[src/rtl/pipe_ctrl_pkg.sv]
// Shared types for the pipeline hazard/flush controller: forwarding selects and stage writer info.
// Register indices in stage_wr_t are held at a fixed maximum width and zero-extended by users.
package pipe_ctrl_pkg;

  localparam int REG_IDX_MAX_W = 8;

  typedef enum logic [1:0] {
    FWD_RF  = 2'b00,
    FWD_EX  = 2'b01,
    FWD_MEM = 2'b10,
    FWD_WB  = 2'b11
  } fwd_sel_t;

  typedef struct packed {
    logic                     valid;
    logic                     wb_en;
    logic [REG_IDX_MAX_W-1:0] rd;
  } stage_wr_t;

  // Register 0 is hard-wired zero and never creates a dependency.
  function automatic logic stage_match(input stage_wr_t s, input logic [REG_IDX_MAX_W-1:0] x);
    return s.valid & s.wb_en & (s.rd == x) & (x != '0);
  endfunction

endpackage

[src/rtl/hazard_scoreboard.sv]
// Per-register pending bits and in-flight counter for long-latency matrix ops, plus a sticky
// error flag for completions that match nothing outstanding. All state updates on posedge clk.
module hazard_scoreboard
  import pipe_ctrl_pkg::*;
#(
  parameter int NUM_REGS    = 32,
  parameter int REG_IDX_W   = $clog2(NUM_REGS),
  parameter int MAX_MTX_OPS = 4,
  parameter int CNT_W       = $clog2(MAX_MTX_OPS + 1)
) (
  input  logic                 clk,
  input  logic                 rst_n,
  input  logic                 i_issue,
  input  logic                 i_issue_wb_en,
  input  logic [REG_IDX_W-1:0] i_issue_rd,
  input  logic                 i_cmpl_valid,
  input  logic [REG_IDX_W-1:0] i_cmpl_rd,
  output logic [NUM_REGS-1:0]  o_pending,
  output logic [CNT_W-1:0]     o_cnt,
  output logic                 o_err
);

  logic [NUM_REGS-1:0] r_pending;
  logic [CNT_W-1:0]    r_cnt;
  logic                r_err;

  logic [NUM_REGS-1:0] w_set_mask;
  logic [NUM_REGS-1:0] w_clr_mask;
  logic                w_cmpl_bad;
  logic                w_cnt_full;
  logic                w_cnt_empty;

  assign w_cnt_full  = (r_cnt == CNT_W'(MAX_MTX_OPS));
  assign w_cnt_empty = (r_cnt == '0);

  always_comb begin
    w_set_mask = '0;
    w_clr_mask = '0;
    if (i_issue && i_issue_wb_en && (i_issue_rd != '0))
      w_set_mask[i_issue_rd] = 1'b1;
    if (i_cmpl_valid)
      w_clr_mask[i_cmpl_rd] = 1'b1;
  end

  assign w_cmpl_bad = i_cmpl_valid & (~r_pending[i_cmpl_rd] | w_cnt_empty);

  // Set is applied after clear so a forced same-index set+clear leaves the bit pending.
  always_ff @(posedge clk or negedge rst_n) begin
    if (!rst_n) begin
      r_pending <= '0;
      r_cnt     <= '0;
      r_err     <= 1'b0;
    end else begin
      r_pending <= (r_pending & ~w_clr_mask) | w_set_mask;
      if (i_issue && !i_cmpl_valid && !w_cnt_full)
        r_cnt <= r_cnt + CNT_W'(1);
      else if (i_cmpl_valid && !i_issue && !w_cnt_empty)
        r_cnt <= r_cnt - CNT_W'(1);
      if (w_cmpl_bad)
        r_err <= 1'b1;
    end
  end

  assign o_pending = r_pending;
  assign o_cnt     = r_cnt;
  assign o_err     = r_err;

endmodule

[src/rtl/pipeline_hazard_ctrl.sv]
// Hazard/flush controller beside decode: scoreboard, matrix credit, RAW stalls and redirect flush.
// Define HAZARD_FWD_EN to reduce RAW stalls to load-use and drive operand forwarding selects.
module pipeline_hazard_ctrl
  import pipe_ctrl_pkg::*;
#(
  parameter int NUM_REGS    = 32,
  parameter int REG_IDX_W   = $clog2(NUM_REGS),
  parameter int MAX_MTX_OPS = 4,
  parameter int CNT_W       = $clog2(MAX_MTX_OPS + 1)
) (
  input  logic                 clk,
  input  logic                 rst_n,
  input  logic                 i_dec_valid,
  input  logic [REG_IDX_W-1:0] i_dec_rs1,
  input  logic [REG_IDX_W-1:0] i_dec_rs2,
  input  logic                 i_dec_rs1_used,
  input  logic                 i_dec_rs2_used,
  input  logic [REG_IDX_W-1:0] i_dec_rd,
  input  logic                 i_dec_wb_en,
  input  logic                 i_dec_is_matrix,
  input  logic                 i_ex_valid,
  input  logic                 i_ex_wb_en,
  input  logic                 i_ex_is_load,
  input  logic [REG_IDX_W-1:0] i_ex_rd,
  input  logic                 i_mem_valid,
  input  logic                 i_mem_wb_en,
  input  logic [REG_IDX_W-1:0] i_mem_rd,
  input  logic                 i_wb_valid,
  input  logic                 i_wb_wb_en,
  input  logic [REG_IDX_W-1:0] i_wb_rd,
  input  logic                 i_branch_redirect,
  input  logic                 i_mtx_ready,
  input  logic                 i_mtx_cmpl_valid,
  input  logic [REG_IDX_W-1:0] i_mtx_cmpl_rd,
  output logic                 o_fetch_stall,
  output logic                 o_decode_stall,
  output logic                 o_fetch_flush,
  output logic                 o_decode_flush,
  output logic                 o_execute_flush,
  output logic                 o_mtx_issue,
  output logic [CNT_W-1:0]     o_mtx_outstanding,
  output logic [NUM_REGS-1:0]  o_sb_pending,
  output logic                 o_sb_err,
  output logic [1:0]           o_fwd_sel_rs1,
  output logic [1:0]           o_fwd_sel_rs2
);

  stage_wr_t                w_ex, w_mem, w_wb;
  logic [REG_IDX_MAX_W-1:0] w_rs1_x, w_rs2_x;
  logic                     w_ex1, w_ex2, w_mem1, w_mem2, w_wb1, w_wb2;
  logic                     w_hz_sb, w_hz_raw, w_hz_mtx, w_stall, w_issue;
  fwd_sel_t                 w_fwd1, w_fwd2;

  assign w_ex    = '{valid: i_ex_valid,  wb_en: i_ex_wb_en,  rd: REG_IDX_MAX_W'(i_ex_rd)};
  assign w_mem   = '{valid: i_mem_valid, wb_en: i_mem_wb_en, rd: REG_IDX_MAX_W'(i_mem_rd)};
  assign w_wb    = '{valid: i_wb_valid,  wb_en: i_wb_wb_en,  rd: REG_IDX_MAX_W'(i_wb_rd)};
  assign w_rs1_x = REG_IDX_MAX_W'(i_dec_rs1);
  assign w_rs2_x = REG_IDX_MAX_W'(i_dec_rs2);

  assign w_ex1  = stage_match(w_ex,  w_rs1_x);
  assign w_ex2  = stage_match(w_ex,  w_rs2_x);
  assign w_mem1 = stage_match(w_mem, w_rs1_x);
  assign w_mem2 = stage_match(w_mem, w_rs2_x);
  assign w_wb1  = stage_match(w_wb,  w_rs1_x);
  assign w_wb2  = stage_match(w_wb,  w_rs2_x);

  // Sources and destination checked against the scoreboard cover both RAW and WAW on matrix results.
  assign w_hz_sb = i_dec_valid &
                   ((i_dec_rs1_used & o_sb_pending[i_dec_rs1]) |
                    (i_dec_rs2_used & o_sb_pending[i_dec_rs2]) |
                    (i_dec_wb_en    & o_sb_pending[i_dec_rd]));

  assign w_hz_mtx = i_dec_valid & i_dec_is_matrix &
                    ((o_mtx_outstanding == CNT_W'(MAX_MTX_OPS)) | ~i_mtx_ready);

`ifdef HAZARD_FWD_EN
  // A load in EX has no data yet, so it can neither forward nor be bypassed.
  function automatic fwd_sel_t fwd_pick(input logic ex, input logic mem, input logic wb,
                                        input logic ex_load);
    if (ex && !ex_load) return FWD_EX;
    else if (mem)       return FWD_MEM;
    else if (wb)        return FWD_WB;
    else                return FWD_RF;
  endfunction

  assign w_hz_raw = i_dec_valid & i_ex_is_load &
                    ((i_dec_rs1_used & w_ex1) | (i_dec_rs2_used & w_ex2));
  assign w_fwd1   = fwd_pick(w_ex1, w_mem1, w_wb1, i_ex_is_load);
  assign w_fwd2   = fwd_pick(w_ex2, w_mem2, w_wb2, i_ex_is_load);
`else
  logic w_unused_ex_is_load;

  assign w_unused_ex_is_load = i_ex_is_load;
  assign w_hz_raw = i_dec_valid &
                    ((i_dec_rs1_used & (w_ex1 | w_mem1 | w_wb1)) |
                     (i_dec_rs2_used & (w_ex2 | w_mem2 | w_wb2)));
  assign w_fwd1   = FWD_RF;
  assign w_fwd2   = FWD_RF;
`endif

  // A redirect squashes decode, so it overrides every stall and blocks issue.
  assign w_stall = (w_hz_sb | w_hz_raw | w_hz_mtx) & ~i_branch_redirect;
  assign w_issue = i_dec_valid & i_dec_is_matrix & ~w_stall & ~i_branch_redirect;

  assign o_fetch_stall   = w_stall;
  assign o_decode_stall  = w_stall;
  assign o_fetch_flush   = i_branch_redirect;
  assign o_decode_flush  = i_branch_redirect;
  assign o_execute_flush = w_stall | i_branch_redirect;
  assign o_mtx_issue     = w_issue;
  assign o_fwd_sel_rs1   = w_fwd1;
  assign o_fwd_sel_rs2   = w_fwd2;

  hazard_scoreboard #(
    .NUM_REGS    (NUM_REGS),
    .REG_IDX_W   (REG_IDX_W),
    .MAX_MTX_OPS (MAX_MTX_OPS),
    .CNT_W       (CNT_W)
  ) u_sb (
    .clk           (clk),
    .rst_n         (rst_n),
    .i_issue       (w_issue),
    .i_issue_wb_en (i_dec_wb_en),
    .i_issue_rd    (i_dec_rd),
    .i_cmpl_valid  (i_mtx_cmpl_valid),
    .i_cmpl_rd     (i_mtx_cmpl_rd),
    .o_pending     (o_sb_pending),
    .o_cnt         (o_mtx_outstanding),
    .o_err         (o_sb_err)
  );

endmodule

[config.mk]
export PLATFORM = ihp-sg13g2
export DESIGN_NAME = pipeline_hazard_ctrl
export DESIGN_NICKNAME = d
export VERILOG_FILES = /design/src/rtl/pipe_ctrl_pkg.sv /design/src/rtl/hazard_scoreboard.sv /design/src/rtl/pipeline_hazard_ctrl.sv
export SDC_FILE = /design/constraint.sdc
export NUM_CORES = 1
export LEC_CHECK = 0
export ABC_AREA = 1
export BUFFER_PORTS_ARGS = -buffer_cell sg13g2_buf_2
export CELL_PAD_IN_SITES_DETAIL_PLACEMENT = 1
export CELL_PAD_IN_SITES_GLOBAL_PLACEMENT = 2
export CORE_UTILIZATION = 30
export CTS_CLUSTER_SIZE = 7
export DETAILED_ROUTE_END_ITERATION = 8
export HOLD_SLACK_MARGIN = 0.02
export MAX_ROUTING_LAYER = Metal4
export PLACE_DENSITY_LB_ADDON = 0.1
export SLEW_MARGIN = 10
export SYNTH_ARGS = -nofsm -noshare
export SYNTH_HDL_FRONTEND = slang
export SYNTH_SLANG_ARGS = --single-unit
[constraint.sdc]
create_clock -name clk -period 1.3 [get_ports clk]
set_input_delay 0.065 -clock clk [delete_from_list [all_inputs] [get_ports clk]]
set_output_delay 0.065 -clock clk [all_outputs]
set_load 0.1 [all_outputs]
[ihp-sg13g2_excerpts/config.mk]
# Excerpt of ihp-sg13g2/config.mk
# The design's config.mk overrides what is set with ?=.
export DONT_USE_CELLS += \
sg13g2_lgcp_1 \
sg13g2_sighold \
sg13g2_slgcp_1 \
sg13g2_dfrbp_2
export MIN_ROUTING_LAYER    ?= Metal2
export MAX_ROUTING_LAYER    ?= Metal5
[ihp-sg13g2_excerpts/tech.lef]
# Excerpt of ihp-sg13g2/lef/sg13g2_tech.lef
LAYER Metal2
  TYPE ROUTING ;
  DIRECTION VERTICAL ;
  PITCH 0.48 ;
  WIDTH 0.20 ;
END Metal2
LAYER Metal3
  TYPE ROUTING ;
  DIRECTION HORIZONTAL ;
  PITCH 0.42 ;
  WIDTH 0.20 ;
END Metal3
LAYER Metal4
  TYPE ROUTING ;
  DIRECTION VERTICAL ;
  PITCH 0.48 ;
  WIDTH 0.20 ;
END Metal4
LAYER Metal5
  TYPE ROUTING ;
  DIRECTION HORIZONTAL ;
  PITCH 0.42 ;
  WIDTH 0.20 ;
END Metal5
# Excerpt of ihp-sg13g2/lef/sg13g2_stdcell.lef
SITE CoreSite
  CLASS CORE ;
  SIZE 0.48 BY 3.78 ;
END CoreSite
[ihp-sg13g2_excerpts/setRC.tcl]
# Excerpt of ihp-sg13g2/setRC.tcl
# Resistance in kohm and capacitance in pF, per um of wire. Final timing uses extracted values instead.
set_layer_rc -layer Metal2 -resistance 2.53519E-03 -capacitance 1.69121E-04
set_layer_rc -layer Metal3 -resistance 1.54329E-03 -capacitance 1.82832E-04
set_layer_rc -layer Metal4 -resistance 6.31424E-04 -capacitance 1.66454E-04
set_layer_rc -layer Metal5 -resistance 6.84051E-04 -capacitance 8.57431E-05
set_wire_rc -signal -resistance 2.07259E-03 -capacitance 1.73072E-04
set_wire_rc -clock -resistance 2.48603E-03 -capacitance 1.44812E-04
[ihp-sg13g2_excerpts/cells.lib]
/* Parts of the Liberty data used for synthesis and timing (excerpt, values as in the source). It
   holds, for a selection of cell families, the type with the most total area after synthesis of run
   1. It also covers part of the worst setup path after layout of run 1. Delay tables are given for
   some arcs of that path. The other tables are samples, cut to their first index points. Other
   cells, attributes and tables are omitted. */
/* ihp-sg13g2/lib/sg13g2_stdcell_typ_1p20V_25C.lib */
library (sg13g2_stdcell_typ_1p20V_25C) {
  delay_model : table_lookup;
  capacitive_load_unit (1,pf);
  leakage_power_unit : "1pW";
  time_unit : "1ns";
  voltage_unit : "1V";
  input_threshold_pct_fall : 50;
  input_threshold_pct_rise : 50;
  nom_temperature : 25;
  nom_voltage : 1.2;
  output_threshold_pct_fall : 50;
  output_threshold_pct_rise : 50;
  slew_lower_threshold_pct_fall : 20;
  slew_lower_threshold_pct_rise : 20;
  slew_upper_threshold_pct_fall : 80;
  slew_upper_threshold_pct_rise : 80;
  operating_conditions (sg13g2_stdcell_typ_1p20V_25C) {
    process : 1;
    temperature : 25;
    voltage : 1.2;
  }
  lu_table_template (TIMING_DELAY_7x7ds1) {
    variable_1 : input_net_transition;
    variable_2 : total_output_net_capacitance;
  }
  power_lut_template (passive_POWER_7x1ds1) {
    variable_1 : input_transition_time;
  }
  cell (sg13g2_buf_1) {
    area : 7.2576;
    pin (X) {
      direction : "output";
      function : "A";
      timing () {
        related_pin : "A";
        timing_sense : positive_unate;
        timing_type : combinational;
        cell_fall (TIMING_DELAY_7x7ds1) {
          index_1 ("0.0186, 0.0966, 0.174, 0.3294, 0.6408, 1.263, 2.5074");
          index_2 ("0.001, 0.0234, 0.039, 0.0648, 0.108, 0.18, 0.3");
          values ( \
            "0.0526983, 0.107891, 0.142774, 0.200168, 0.296146, 0.455843, 0.722237", \
            "0.0854813, 0.142136, 0.177085, 0.234525, 0.330515, 0.491617, 0.756459", \
            "0.105421, 0.163464, 0.198522, 0.256115, 0.352066, 0.511884, 0.778005", \
            "0.132725, 0.194589, 0.229552, 0.287209, 0.383192, 0.54323, 0.809102", \
            "0.16867, 0.237272, 0.27227, 0.32979, 0.425438, 0.585066, 0.851331", \
            "0.212305, 0.292907, 0.329177, 0.387075, 0.482603, 0.641712, 0.908017", \
            "0.262584, 0.362418, 0.402889, 0.463657, 0.559591, 0.719389, 0.985341" \
          );
        }
      }
    }
    pin (A) {
      direction : "input";
      capacitance : 0.00226339;
    }
  }
  cell (sg13g2_dfrbpq_1) {
    area : 48.9888;
    cell_leakage_power : 510.516;
    pin (Q) {
      direction : "output";
      function : "IQ";
    }
    pin (CLK) {
      direction : "input";
      capacitance : 0.00276968;
      internal_power () {
        rise_power (passive_POWER_7x1ds1) {
          index_1 ("0.0186, 0.0966");
          values ( \
            "0.0110468, 0.0106605" \
          );
        }
      }
    }
    pin (D) {
      direction : "input";
      capacitance : 0.00141962;
    }
    pin (RESET_B) {
      direction : "input";
      capacitance : 0.00508666;
    }
    ff (IQ,IQN) {
      clear : "RESET_B'";
      clocked_on : "CLK";
      next_state : "D";
    }
  }
  cell (sg13g2_nand2_1) {
    area : 7.2576;
    cell_leakage_power : 81.2456;
    pin (Y) {
      direction : "output";
      function : "!(A*B)";
    }
    pin (A) {
      direction : "input";
      capacitance : 0.00288593;
    }
    pin (B) {
      direction : "input";
      capacitance : 0.00297812;
    }
  }
  cell (sg13g2_nand2_2) {
    area : 10.8864;
    pin (Y) {
      direction : "output";
      function : "!(A*B)";
      timing () {
        related_pin : "A";
        timing_sense : negative_unate;
        timing_type : combinational;
        cell_fall (TIMING_DELAY_7x7ds1) {
          index_1 ("0.0186, 0.0966, 0.174, 0.3294, 0.6408, 1.263, 2.5074");
          index_2 ("0.001, 0.0468, 0.078, 0.1296, 0.216, 0.36, 0.6");
          values ( \
            "0.027759, 0.128487, 0.194985, 0.3049, 0.488909, 0.795165, 1.30555", \
            "0.0486642, 0.169885, 0.237191, 0.347275, 0.531201, 0.837848, 1.34838", \
            "0.0604594, 0.205843, 0.277278, 0.388975, 0.572965, 0.879277, 1.39052", \
            "0.0763355, 0.262417, 0.345925, 0.467489, 0.655471, 0.962134, 1.4726", \
            "0.099341, 0.346731, 0.452737, 0.598365, 0.809961, 1.12933, 1.64114", \
            "0.131764, 0.467953, 0.607116, 0.796369, 1.05556, 1.42464, 1.97195", \
            "0.178595, 0.631576, 0.82412, 1.07624, 1.41814, 1.88283, 2.53313" \
          );
        }
      }
    }
    pin (A) {
      direction : "input";
      capacitance : 0.00559162;
    }
    pin (B) {
      direction : "input";
      capacitance : 0.00571313;
    }
  }
  cell (sg13g2_nor2_1) {
    area : 7.2576;
    cell_leakage_power : 82.9235;
    pin (Y) {
      direction : "output";
      function : "!(A+B)";
    }
    pin (A) {
      direction : "input";
      capacitance : 0.00304068;
    }
    pin (B) {
      direction : "input";
      capacitance : 0.00291906;
    }
  }
  cell (sg13g2_o21ai_1) {
    area : 9.072;
    cell_leakage_power : 126.64;
    pin (Y) {
      direction : "output";
      function : "!((A1+A2)*B1)";
    }
    pin (A1) {
      direction : "input";
      capacitance : 0.00337155;
    }
    pin (A2) {
      direction : "input";
      capacitance : 0.0033406;
    }
    pin (B1) {
      direction : "input";
      capacitance : 0.00320963;
    }
  }
}
Word-level counts from Yosys, hierarchy flattened:

Cells that the tools add are included.

* flip-flop bits (word level): 36
* word-level logic and storage cells: 98
* output and inout port bits: 46

* equal/unequal tests: 7
* reduce and logical (&&, ||, !) cells: 17
* multiplexer cells: 16
* $add $sub $neg: 2
* $lt $le $gt $ge: 6
* bitwise logic cells: 47

Operators by type and width (count)
* 2-to-1 mux 32 bit: 2
* bitwise AND 32 bit: 1
* NOT 32 bit: 1
* bitwise OR 32 bit: 1
* == test 5 bit: 6
* bitwise AND 1 bit: 28
* < comparator 5 x 6 -> 1 bit (second input constant): 4
* binary-select mux 1 bit (select 5 bit): 4
* nonzero test 8 bit: 2
* bitwise OR 1 bit: 12
* demux 1 bit (select 5 bit): 2
* >= comparator 5 x 1 -> 1 bit (second input constant): 2
* logical AND 1 bit: 8
* 2-to-1 mux 1 bit: 6
* 2-to-1 mux 3 bit: 2
* nonzero test 5 bit: 1
* logical NOT 1 bit: 4
* NOT 1 bit: 4
* adder 3 x 1 -> 3 bit (second input constant): 1
* == test 3 bit (second input constant): 1
* logical NOT 3 bit: 1
* subtractor 3 x 1 -> 3 bit (second input constant): 1
* nonzero test 2 bit: 1

Logic depth before layout (Yosys ltp):

Gate-level depths: netlist of run 1.

* word-level depth: 19
* depth in mapped cells: 19
* mapped depth without buffers: 17

Cells and area by module:

From an unflattened synthesis of run 1, not the netlist that was laid out.

* cell total of the unflattened synthesis: 626
* area, all modules: 6938.2 um2

By module, submodules not included
* hazard_scoreboard: times used 1, seq. area each 1763.6 um2, cells an instance 251, area an instance 3554.4 um2
* pipeline_hazard_ctrl: times used 1, seq. area each 0.0 um2, cells an instance 375, area an instance 3383.9 um2

Least setup slack after synthesis of run 1:

No wires, ideal clock.

* path type: register -> register
* start: register u_sb.r_pending[16], in the netlist u_sb.o_pending[16]
* end: register u_sb.r_cnt[1], in the netlist u_sb.o_cnt[1]
* path buffers: 0
* arrival time: 2474 ps
* cell stages (with the launch flop): 15
* setup slack: -1295 ps
* path through: dfrbpq_1 -> inv_1 -> nor2_1 -> nor2_1 -> nand2_1 -> nand2_1 -> nand2_2 -> nor2_2 -> nand2_2 -> a21oi_1 -> nand2_1 -> nor3_1 -> nand2_1 -> mux2_1 -> nand2_1

* longest elaborated chain between the ends: 16
* elaborated cells on any way between the ends: 25
* classes of those cells: 7 x mux; 12 x bitwise; 6 x reduce/logical

RTL lines
* start, declared: RTL line hazard_scoreboard.sv:23 `logic [NUM_REGS-1:0] r_pending;`
* start signal, assigned: RTL line hazard_scoreboard.sv:54 `r_pending <= (r_pending & ~w_clr_mask) | w_set_mask;`
* binary-select mux 1 bit (select 5 bit) (on tied branches): RTL line pipeline_hazard_ctrl.sv:69, pipeline_hazard_ctrl.sv:70
* 2-to-1 mux 1 bit (on tied branches): RTL line pipeline_hazard_ctrl.sv:69, pipeline_hazard_ctrl.sv:70
* bitwise AND 1 bit (on tied branches): RTL line pipeline_hazard_ctrl.sv:69, pipeline_hazard_ctrl.sv:70
* bitwise OR 1 bit: RTL line pipeline_hazard_ctrl.sv:69 `((i_dec_rs1_used & o_sb_pending[i_dec_rs1]) |`
* bitwise OR 1 bit *: RTL line pipeline_hazard_ctrl.sv:70 `(i_dec_rs2_used & o_sb_pending[i_dec_rs2]) |`
* bitwise AND 1 bit *: RTL line pipeline_hazard_ctrl.sv:68 `assign w_hz_sb = i_dec_valid &`
* bitwise OR 1 bit * (2 in series): RTL line pipeline_hazard_ctrl.sv:102 `assign w_stall = (w_hz_sb | w_hz_raw | w_hz_mtx) & ~i_branch_redirect;`
* bitwise AND 1 bit *: RTL line pipeline_hazard_ctrl.sv:102
* NOT 1 bit *: RTL line pipeline_hazard_ctrl.sv:103 `assign w_issue = i_dec_valid & i_dec_is_matrix & ~w_stall & ~i_branch_redirect;`
* bitwise AND 1 bit * (2 in series): RTL line pipeline_hazard_ctrl.sv:103
* named net o_mtx_issue: RTL line pipeline_hazard_ctrl.sv:40 `output logic o_mtx_issue,`
* logical NOT 1 bit: RTL line hazard_scoreboard.sv:57 `else if (i_cmpl_valid && !i_issue && !w_cnt_empty)`
* logical AND 1 bit (2 in series): RTL line hazard_scoreboard.sv:57
* nonzero test 2 bit (no source line)
* end signal, assigned: RTL line hazard_scoreboard.sv:56 `r_cnt <= r_cnt + CNT_W'(1);`
* end signal, assigned: RTL line hazard_scoreboard.sv:58 `r_cnt <= r_cnt - CNT_W'(1);`
* end, declared: RTL line hazard_scoreboard.sv:24 `logic [CNT_W-1:0] r_cnt;`

Mark *: on every way through the listed nets, which the timed path passes. The rest lies on a longest branch. The select of a mux whose other input is x is not followed.
A chain may end at the register's enable or synchronous reset.

Final worst setup path of run 1:

* start: register u_sb.r_pending[17], in the netlist u_sb.o_pending[17]
* end: register u_sb.r_pending[24], in the netlist u_sb.o_pending[24]

* longest elaborated chain between the ends: 16
* elaborated cells on any way between the ends: 22
* classes of those cells: 7 x mux; 13 x bitwise; 2 x reduce/logical

RTL lines
* binary-select mux 1 bit (select 5 bit) (on tied branches): RTL line pipeline_hazard_ctrl.sv:69, pipeline_hazard_ctrl.sv:70
* 2-to-1 mux 1 bit (on tied branches): RTL line pipeline_hazard_ctrl.sv:69, pipeline_hazard_ctrl.sv:70
* bitwise AND 1 bit (on tied branches): RTL line pipeline_hazard_ctrl.sv:69, pipeline_hazard_ctrl.sv:70
* bitwise OR 1 bit: RTL line pipeline_hazard_ctrl.sv:69
* bitwise OR 1 bit *: RTL line pipeline_hazard_ctrl.sv:70
* bitwise AND 1 bit *: RTL line pipeline_hazard_ctrl.sv:68
* bitwise OR 1 bit * (2 in series): RTL line pipeline_hazard_ctrl.sv:102
* bitwise AND 1 bit *: RTL line pipeline_hazard_ctrl.sv:102
* NOT 1 bit *: RTL line pipeline_hazard_ctrl.sv:103
* bitwise AND 1 bit * (2 in series): RTL line pipeline_hazard_ctrl.sv:103
* logical AND 1 bit * (2 in series): RTL line hazard_scoreboard.sv:39 `if (i_issue && i_issue_wb_en && (i_issue_rd != '0))`
* 2-to-1 mux 32 bit *: RTL line hazard_scoreboard.sv:39
* bitwise OR 32 bit *: RTL line hazard_scoreboard.sv:54

Every way passes the cells marked *; elsewhere a longest branch is shown, timed or not. The select of a mux whose other input is x is not followed.

The excerpt's cells in the synthesized netlist of run 1:

Cells by type
* dfrbpq_1: count 36, area 1763.6 um2
* nand2_1: count 144, area 1045.1 um2
* o21ai_1: count 51, area 462.7 um2
* nor2_1: count 48, area 348.4 um2
* nand2_2: count 13, area 141.5 um2
* buf_1: count 17, area 123.4 um2
* other types (26): count 291, area 2980.4 um2
* total: count 600, area 6865.0 um2

Slew, load and delay along the final worst setup path of run 1:

Loads are pin plus wire capacitance. Wire resistance can move a delay away from a plain table lookup.

* path type: register -> register
* launch clock arrival: 0.1708 ns

Arcs
* dfrbpq_2: timing arc CLK to Q, transitions rise to fall, input wire delay 0.0000 ns, input slew 0.0272 ns, fanout 4, output load 0.0302 pF, arc delay 0.2101 ns
* buf_1: timing arc A to X, transitions fall to fall, input wire delay 0.0008 ns, input slew 0.0589 ns, fanout 1, output load 0.0113 pF, arc delay 0.0952 ns
* a21oi_2: timing arc A2 to Y, transitions fall to rise, input wire delay 0.0002 ns, input slew 0.0443 ns, fanout 1, output load 0.0070 pF, arc delay 0.0779 ns
* nand2_2: timing arc A to Y, transitions rise to fall, input wire delay 0.0001 ns, input slew 0.0569 ns, fanout 1, output load 0.0175 pF, arc delay 0.0777 ns
* nand2_2: timing arc A to Y, transitions fall to rise, input wire delay 0.0004 ns, input slew 0.0671 ns, fanout 1, output load 0.0078 pF, arc delay 0.0441 ns
* nand2_2: timing arc B to Y, transitions rise to fall, input wire delay 0.0001 ns, input slew 0.0359 ns, fanout 1, output load 0.0076 pF, arc delay 0.0536 ns
* nor2_2: timing arc B to Y, transitions fall to rise, input wire delay 0.0001 ns, input slew 0.0362 ns, fanout 1, output load 0.0072 pF, arc delay 0.0553 ns
* nand2_2: timing arc B to Y, transitions rise to fall, input wire delay 0.0000 ns, input slew 0.0488 ns, fanout 2, output load 0.0134 pF, arc delay 0.0711 ns
* nand2_2: timing arc A to Y, transitions fall to rise, input wire delay 0.0003 ns, input slew 0.0546 ns, fanout 1, output load 0.0065 pF, arc delay 0.0383 ns
* nand2b_2: timing arc B to Y, transitions rise to fall, input wire delay 0.0000 ns, input slew 0.0311 ns, fanout 1, output load 0.0079 pF, arc delay 0.0466 ns
* nor2_2: timing arc B to Y, transitions fall to rise, input wire delay 0.0001 ns, input slew 0.0391 ns, fanout 2, output load 0.0072 pF, arc delay 0.0563 ns
* nand3_1: timing arc A to Y, transitions rise to fall, input wire delay 0.0000 ns, input slew 0.0493 ns, fanout 2, output load 0.0121 pF, arc delay 0.1235 ns
* nor3_2: timing arc C to Y, transitions fall to rise, input wire delay 0.0002 ns, input slew 0.1217 ns, fanout 1, output load 0.0107 pF, arc delay 0.1206 ns
* buf_8: timing arc A to X, transitions rise to rise, input wire delay 0.0001 ns, input slew 0.1129 ns, fanout 7, output load 0.0668 pF, arc delay 0.1242 ns
* buf_16: timing arc A to X, transitions rise to rise, input wire delay 0.0023 ns, input slew 0.0483 ns, fanout 7, output load 0.0286 pF, arc delay 0.0757 ns
* nand3_1: timing arc A to Y, transitions rise to fall, input wire delay 0.0005 ns, input slew 0.0223 ns, fanout 1, output load 0.0096 pF, arc delay 0.0974 ns
* nand2_1: timing arc A to Y, transitions fall to rise, input wire delay 0.0002 ns, input slew 0.1038 ns, fanout 1, output load 0.0032 pF, arc delay 0.0531 ns

* arrival time: 1.5970 ns
* required time: 1.3529 ns
* setup slack: -0.2441 ns

==> results of run 1 <==
==> power by group through the flow <==
stage	clock, uW	combinational [uW]	sequential [uW]
floorplan	0	520	2060
global placement	0	1290	1720
detailed placement	0	1310	1720
CTS	854	1350	1710
global route	894	1470	1720
finish	840	1370	1710
==> layout make-up <==
class,count,area (um^2),share of cell area [%]
Clock buffer,9,212,2.23
Clock inverter,4,21.8,0.229
Inverter,68,475,5.00
Multi-Input combinational cell,457,4320,45.5
Sequential cell,36,1830,19.2
Tie cell,4,29.0,0.306
Timing Repair Buffer,263,2610,27.5
==> per-layer routing <==
layer	routed length (um)	share of wire (%)	GRT usage [%]
Metal3	9740	42	13.8
Metal5	0	0	-
Metal4	336	1.5	0
Metal2	13100	57	23.1
==> per-stage QoR <==
| stage | TNS [ps] | worst slack [ps] | cell area [um^2] | hold slack (ps) |
|---|---|---|---|---|
| 6_report | -7640 | -244 | 9500 | 113 |
| 5_1_grt | -11870 | -346 | 9500 | 122 |
| 4_1_cts | -7470 | -243 | 9320 | 110 |
| 3_5_place_dp | -13300 | -415 | 8850 | 278 |
| 3_3_place_gp | -11740 | -355 | 8850 | 274 |
| 2_1_floorplan | -8890 | -579 | 7040 | 162 |
==> cells in the mapped netlist (all sizes together) (2+ instances only) <==
cell type  count  area [um^2]
a22oi         17          184
xnor2          4         58.1
and2           2         18.1
nor3          22          250
dfrbpq        36         1760
nor2          57          446
nor2b         11          107
xor2          16          232
buf           38          575
nand2        157         1190
inv           68          415
nor4           2         21.8
nand3         73          662
o21ai         51          463
nand2b         5         56.2
a21oi         38          388
==> worst max path at each step <==
stage / cells after the start / from / endpoint
after floorplan: 14 / u_sb.o_pending[4]$_DFF_PN0_ / u_sb.o_cnt[2]$_DFFE_PN0P_
after global placement: 16 / i_dec_rs2[0] / u_sb.o_pending[11]$_DFF_PN0_
after detailed placement: 16 / i_dec_rs2[0] / u_sb.o_pending[11]$_DFF_PN0_
after CTS: 16 / u_sb.o_pending[17]$_DFF_PN0_ / u_sb.o_pending[24]$_DFF_PN0_
after global routing: 16 / u_sb.o_pending[17]$_DFF_PN0_ / u_sb.o_pending[24]$_DFF_PN0_
final: 16 / u_sb.o_pending[17]$_DFF_PN0_ / u_sb.o_pending[24]$_DFF_PN0_
==> worst reg2reg max path, stage by stage, from the launching register on <==
cell and delay, ps:
dfrbpq_2 210, buf_1 100, a21oi_2 80, nand2_2 80, nand2_2 40, nand2_2 50, nor2_2 60, nand2_2 70
nand2_2 40, nand2b_2 50, nor2_2 60, nand3_1 120, nor3_2 120, buf_8 120, buf_16 80, nand3_1 100
nand2_1 50
==> cell families (layout without fill, tap and decap cells) <==
logic type | after synthesis | count (layout)
and+or+nand+nor | 330 | 330
xor gates and xnor gates | 20 | 20
buffers and inverters | 106 | 344
other | 1 | 4
DFF | 36 | 36
muxes | 1 | 1
AOI/OAI and AO/OA | 106 | 106
==> timing repair <==
action                                  in CTS  in global routing
cloned                                       0                  0
resized for setup                           37                 29
hold buffers                                 0                  0
endpoints found under the setup margin      38                 38
setup buffers                                9                 12
pin swaps                                   22                 16
==> registers in the layout, indices dropped and copies added (netlist names) <==
signal          flops
u_sb.o_pending     32
u_sb.o_cnt          3
u_sb.o_err          1
==> cell usage in the layout, fill, tap and decap left out, drive strengths merged <==
cell type / Yosys / final
a21oi: 38 / 38
a22oi: 17 / 17
and2: 2 / 2
buf: 38 / 272
dfrbpq: 36 / 36
inv: 68 / 72
mux2: 1 / 1
nand2: 157 / 157
nand2b: 5 / 5
nand3: 73 / 73
nand4: 1 / 1
nor2: 57 / 57
nor2b: 11 / 11
nor3: 22 / 22
nor4: 2 / 2
o21ai: 51 / 51
tielo: 1 / 4
xnor2: 4 / 4
xor2: 16 / 16
==> summary.md, run 1 <==
| Metric | Value |
|---|---|
| Worst Path Max Fanout | 7 |
| ANT nets after route | 0 |
| Largest net degree at the start of global routing | 9 |
| Pre-antenna DRT Iters | 4 |
| Setup ws final | -244 ps |
| Sequential share of power | 43.7% |
| CP arrival | 1600 ps |
| CP Capture Type | flip-flop |
| Rel. slew slack | 86.6% |
| Fraction of layout cells with a size suffix above 1 | 35.8% |
| Grt ovf | 0 |
| Sw frac | 33.0% |
| Cell count after synthesis | 600 |
| Number of global-route vias before repair | 5161 |
| # rows | 39 |
| Reg2reg path depth | 16 |
| Drt total wl | 23200 um |
| Initial Utilization | 30.9% |
| Seq/Total Area, Yosys | 25.7% |
| Area grow syn2layout | 38.4% |
| Mean Syn Cell Area | 11.4 um^2 |
| Status | finished with violations |
| Fin cells | 841 |
| Number of remaining DRC errors | 0 |
| Worst-Skew Late Latency | 170 ps |
| Worst Hold Path Cells | 3 |
| Worst R2R End | u_sb.o_pending[24]$_DFF_PN0_ |
| DIE HEIGHT | 186 um |
| Clock skew | 3.11 ps |
| Final Critical Period | 1540 ps |
| Worst-Margin Slew | 336 ps |
| Largest family of logic cells by synthesized area | simple AND/OR/NAND/NOR gates |
| Maximum Capacitance Violations | 0 |
| Setup slack, reg-to-reg | -240 ps |
| Final Core Density | 42.8% |
| Die area | 34700 um^2 |
| Number of port buffers | 92 |
| Cell Pwr Density | 412 nW/um^2 |
| H-tree lvl count | 3 |
| Max-fanout violation count | 0 |
| ANT cells | 0 |
| Core area | 22200 um^2 |
| Clock power frac | 21.4% |
| # IOs | 98 |
| Top delay family on crit path | simple AND/OR/NAND/NOR gates |
| Top FF cell, synth | dfrbpq_1 |
| Total number of vias | 4755 |
| Crit path required time | 1350 ps |
| Max Slew Vio Count | 0 |
| Die Wd | 186 um |
| Xor/xnor share of the synthesized area | 4.23% |
| N_taps | 0 |
| Internal | 2620 uW |
| RSZ-0062 raised after global routing | yes |
| Total CTS buffers | 9 |
| Crit Reg-Reg Startpoint | u_sb.o_pending[17]$_DFF_PN0_ |
| CTS tree | built |
| Post-synth cell types | 32 |
| Max clock buf depth | 2 |
| Total Routing Usage GR | 12.4% |
| Nets | 891 |
| Crit Path Category | reg -> reg |
| FMAX | 0.648 GHz |
| Syn Std Cell Area | 6870 um^2 |
| Synth warnings | 1 |
| Tcrit/Tclk final | 119% |
| Routed wire per std cell | 27.5 um |
| Post-synthesis mux area share | 0.264% |
| Hold path endpoint | u_sb.o_err$_DFFE_PN0P_ |
| CP max stage delay | 210 ps |
| Hold Crit Class | in -> reg |
| Hold_sp | i_mtx_cmpl_valid |
| Worst setup SP type | flip-flop |
| Root Driver | buf_8 |
| Post-synthesis simple-gate area fraction | 40.2% |
| Filler instances | 1747 |
| Worst VDD drop | 3.19 mV |
| First DRT Iteration DRCs | 203 |
| Gate power share | 34.8% |
| Clock Pin Slew Worst Setup and Hold Paths | 30 ps |
| First-pass GRT wire length | 35400 um |
| Total power | 3920 uW |
| Final setup viols | 38 |
| Initial antenna violation count | 0 |
| CP Cell Sequence | buf_1 -> a21oi_2 -> nand2_2 -> nand2_2 -> nand2_2 -> nor2_2 -> nand2_2 -> nand2_2 -> nand2b_2 -> nor2_2 -> nand3_1 -> nor3_2 -> buf_8 -> buf_16 -> nand3_1 -> nand2_1 |
| Dpl cells | 810 |
| # clock sinks | 36 |
| Final Hold Viols | 0 |
| Critical path's slowest cell | dfrbpq_2 |
| Psw | 1290 uW |
| Yosys reg bits | 36 |
| DPL Wire Length | 19900 um |
| CP Buf/Inv Count | 3 |
| DR vias/cell | 5.65 |
| Leakage | 0.770 uW |
| Gpl congestion | 0.601 |
| Most frequent CP cell | nand2_2 |
| Post-synthesis compound-gate area fraction | 15.1% |
| Failing checks | negative setup slack |
(Power assumes the default switching activity.)
==> run 2, diff against run 1 <==
--- a/config.mk
+++ b/config.mk
@@ -9,7 +9,7 @@
 export BUFFER_PORTS_ARGS = -buffer_cell sg13g2_buf_2
 export CELL_PAD_IN_SITES_DETAIL_PLACEMENT = 1
 export CELL_PAD_IN_SITES_GLOBAL_PLACEMENT = 2
-export CORE_UTILIZATION = 30
+export CORE_UTILIZATION = 29
 export CTS_CLUSTER_SIZE = 7
 export DETAILED_ROUTE_END_ITERATION = 8
 export HOLD_SLACK_MARGIN = 0.02
@@ -18,4 +18,5 @@
 export SLEW_MARGIN = 10
 export SYNTH_ARGS = -nofsm -noshare
 export SYNTH_HDL_FRONTEND = slang
+export SYNTH_HIERARCHICAL = 1
 export SYNTH_SLANG_ARGS = --single-unit
==> summary.md, run 2 <==
| Metric | Value |
|---|---|
| CTS tree | built |
| Largest family of logic cells by synthesized area | simple AND/OR/NAND/NOR gates |
| Worst-Margin Slew | 330 ps |
| DPL Wire Length | 19700 um |
| Share of the synthesized area in the top cell type | 25.4% |
| Max Slew Vio Count | 0 |
| Syn Std Cell Area | 6940 um^2 |
| Most frequent CP cell | nand2_1 |
| Leakage | 0.851 uW |
| Worst Hold Path Cells | 3 |
| Cell count after synthesis | 626 |
| Yosys reg bits | 36 |
| DIE HEIGHT | 190 um |
| Total CTS buffers | 9 |
| First DRT Iteration DRCs | 237 |
| Core area | 23300 um^2 |
| ANT cells | 0 |
| Cell Pwr Density | 419 nW/um^2 |
| Seq/Total Area, Yosys | 25.4% |
| Metal4 Usage GRT | 0.0745% |
| Failing checks | negative setup slack |
| Status | finished with violations |
| Worst VDD drop | 4.00 mV |
| Most frequent cells after synthesis | nand2_1, nand3_1, inv_1 |
| # IOs | 98 |
| CP arrival | 1770 ps |
| Worst Path Max Fanout | 3 |
| Hold_buf cts | 0 |
| Metal4 WL | 716 um |
| Metal3 usage in global routing | 13.1% |
| Worst setup SP type | flip-flop |
| Number of remaining DRC errors | 0 |
| Number of flip-flops in the largest register | 32 |
| Initial Utilization | 29.8% |
| Drt total wl | 23300 um |
| H-tree lvl count | 3 |
| FMAX | 0.582 GHz |
| Post-synthesis compound-gate area fraction | 11.4% |
| Clock Pin Slew Worst Setup and Hold Paths | 30 ps |
| Setup ws final | -419 ps |
| Routed wire per std cell | 27.9 um |
| Metal2 wire length | 12800 um |
| Final setup viols | 38 |
| Max clock buf depth | 2 |
| Post-synth cell types | 28 |
| RSZ-0062 raised after global routing | yes |
| Mean Syn Cell Area | 11.1 um^2 |
| ANT nets after route | 0 |
| Metal2 usage | 22.9% |
| Worst-Skew Late Latency | 170 ps |
| DR vias/cell | 5.61 |
| Total Routing Usage GR | 12.1% |
| Grt ovf | 0 |
| Commonest non-fill, non-tap cell in the layout | nand2_1 |
| Critical path's slowest cell | dfrbpq_2 |
| Hold path endpoint | u_sb/o_err$_DFFE_PN0P_ |
| Top FF cell, synth | dfrbpq_1 |
| Post-synthesis simple-gate area fraction | 44.9% |
| Final Critical Period | 1720 ps |
| Final Hold Viols | 0 |
| Number of port buffers | 92 |
| Final hold slack | 104 ps |
| Hold_sp | i_mtx_cmpl_valid |
| Die area | 36000 um^2 |
| Setup TNS | -12030 ps |
| Area leader, netlist | dfrbpq_1 |
| Most common cell in the netlist | nand2_1 |
| Setup slack, reg-to-reg | -420 ps |
| CP Capture Type | flip-flop |
| Top post-synthesis cells by area | dfrbpq_1, nand2_1, nand3_1 |
| Worst R2R End | u_sb/o_cnt[2]$_DFFE_PN0P_ |
| Reg2reg path depth | 20 |
| Xor/xnor share of the synthesized area | 3.77% |
| Area grow syn2layout | 31.0% |
| Largest net degree at the start of global routing | 9 |
| First-pass GRT wire length | 35700 um |
| Metal3 routed WL | 9760 um |
| # clock sinks | 36 |
| CP Cell Sequence | inv_2 -> nand2_1 -> nand3_1 -> nand2_1 -> nand2_1 -> nand2_1 -> nor2b_1 -> nand2_1 -> nand2_1 -> a21oi_2 -> nor2_2 -> nand2_2 -> nor3_2 -> buf_2 -> buf_2 -> nand2_2 -> a21oi_2 -> nand3_1 -> o21ai_1 -> xnor2_1 |
| N_taps | 0 |
| CP max stage delay | 190 ps |
| Gpl congestion | 0.633 |
| Maximum Capacitance Violations | 0 |
| Rel. slew slack | 86.9% |
| Busiest grt layer | Metal2 |
| # rows | 40 |
| Total number of vias | 4680 |
| Initial antenna violation count | 0 |
| Most frequent cells in the layout | nand2_1, buf_2, buf_1 |
| Filler instances | 1858 |
| Root Driver | buf_8 |
| Crit path required time | 1350 ps |
| Max-fanout violation count | 0 |
| Clock skew | 4.94 ps |
| Pre-antenna DRT Iters | 4 |
| Tcrit/Tclk final | 132% |
| Crit Path Category | reg -> reg |
| Hold Crit Class | in -> reg |
| Synth warnings | 4 |
| Number of global-route vias before repair | 5092 |
| Post-synthesis mux area share | 0% |
| Nets | 884 |
| Fraction of layout cells with a size suffix above 1 | 27.6% |
| Crit Reg-Reg Startpoint | u_sb/o_pending[1]$_DFF_PN0_ |
| Die Wd | 190 um |
run 2: cell count changes after synthesis, moves of 7 or more:
cell	delta
a22oi_1	-16
nor2_2	-8
nand2_1	+19
inv_1	+15
a21oi_1	-21
buf_4	-7
nand3_1	+7
nand4_1	+7
o21ai_1	+21
nor2b_1	+30
buf_1	-7
run 2: area by class of cell:
cell class	instances	area, um^2	area share (%)
repair buffers	218	2240	24.7
clock inverters	4	21.8	0.240
multi-input cells	481	4230	46.5
flip-flops and latches	36	1820	20.0
tie cells	4	29.0	0.319
inverters	82	535	5.89
clock buffers	9	212	2.34
run 2: how the worst max path moves through the flow:
stage                                 startpoint                           end  cells past startpoint
floorplan           u_sb/o_pending[20]$_DFF_PN0_  u_sb/o_pending[10]$_DFF_PN0_                     16
global placement                    i_dec_rs1[0]  u_sb/o_pending[30]$_DFF_PN0_                     19
detailed placement                  i_dec_rs1[0]  u_sb/o_pending[15]$_DFF_PN0_                     18
CTS                  u_sb/o_pending[2]$_DFF_PN0_  u_sb/o_pending[30]$_DFF_PN0_                     17
global route         u_sb/o_pending[2]$_DFF_PN0_  u_sb/o_pending[15]$_DFF_PN0_                     16
finish               u_sb/o_pending[1]$_DFF_PN0_     u_sb/o_cnt[2]$_DFFE_PN0P_                     20
run 2: power by group:
group | internal [uW] | switching [uW] | total, uW
registers | 1630 | 37.1 | 1670
clock network | 516 | 310 | 827
logic | 421 | 889 | 1310
run 2: what timing repair did:
item	CTS	global route
setup buffers	9	1
setup endpoints to repair	38	38
pin swaps	11	5
resized for setup	16	9
run 2: worst max-delay path, delay by kind of cell, from the launching register on:
kind | cells | cell delay (ps)
AOI/OAI and AO/OA | 3 | 230
buffers and inverters | 3 | 240
xor gates and xnor gates | 1 | 100
DFF | 1 | 190
and+or+nand+nor | 13 | 830
run 2: kinds of logic (layout without fill, tap and decap cells):
kind of cell | after synthesis | count (layout)
buffers and inverters | 108 | 313
other | 1 | 4
flip-flops | 36 | 36
AO/OA/AOI/OAI | 85 | 85
AND/OR/NAND/NOR | 378 | 378
XOR/XNOR | 18 | 18
run 2: metal layers:
metal	up-vias	part of all wire, %
Metal3	96	42
Metal1	2432	-
Metal4	0	3.1
Metal2	2152	55
Metal5	-	0
run 2: metrics by stage:
step / setup WS, ps / cells / power, uW / utilization, % / area, um^2
after detailed placement: -646 / 812 / 2970 / 37.3 / 8690
final: -419 / 834 / 3810 / 39.0 / 9090
after global routing: -594 / 834 / 3980 / 39.0 / 9090
after floorplan: -824 / 629 / 2530 / - / 7080
after CTS: -425 / 834 / 3820 / 38.9 / 9060
after global placement: -556 / 812 / 2940 / 37.3 / 8690
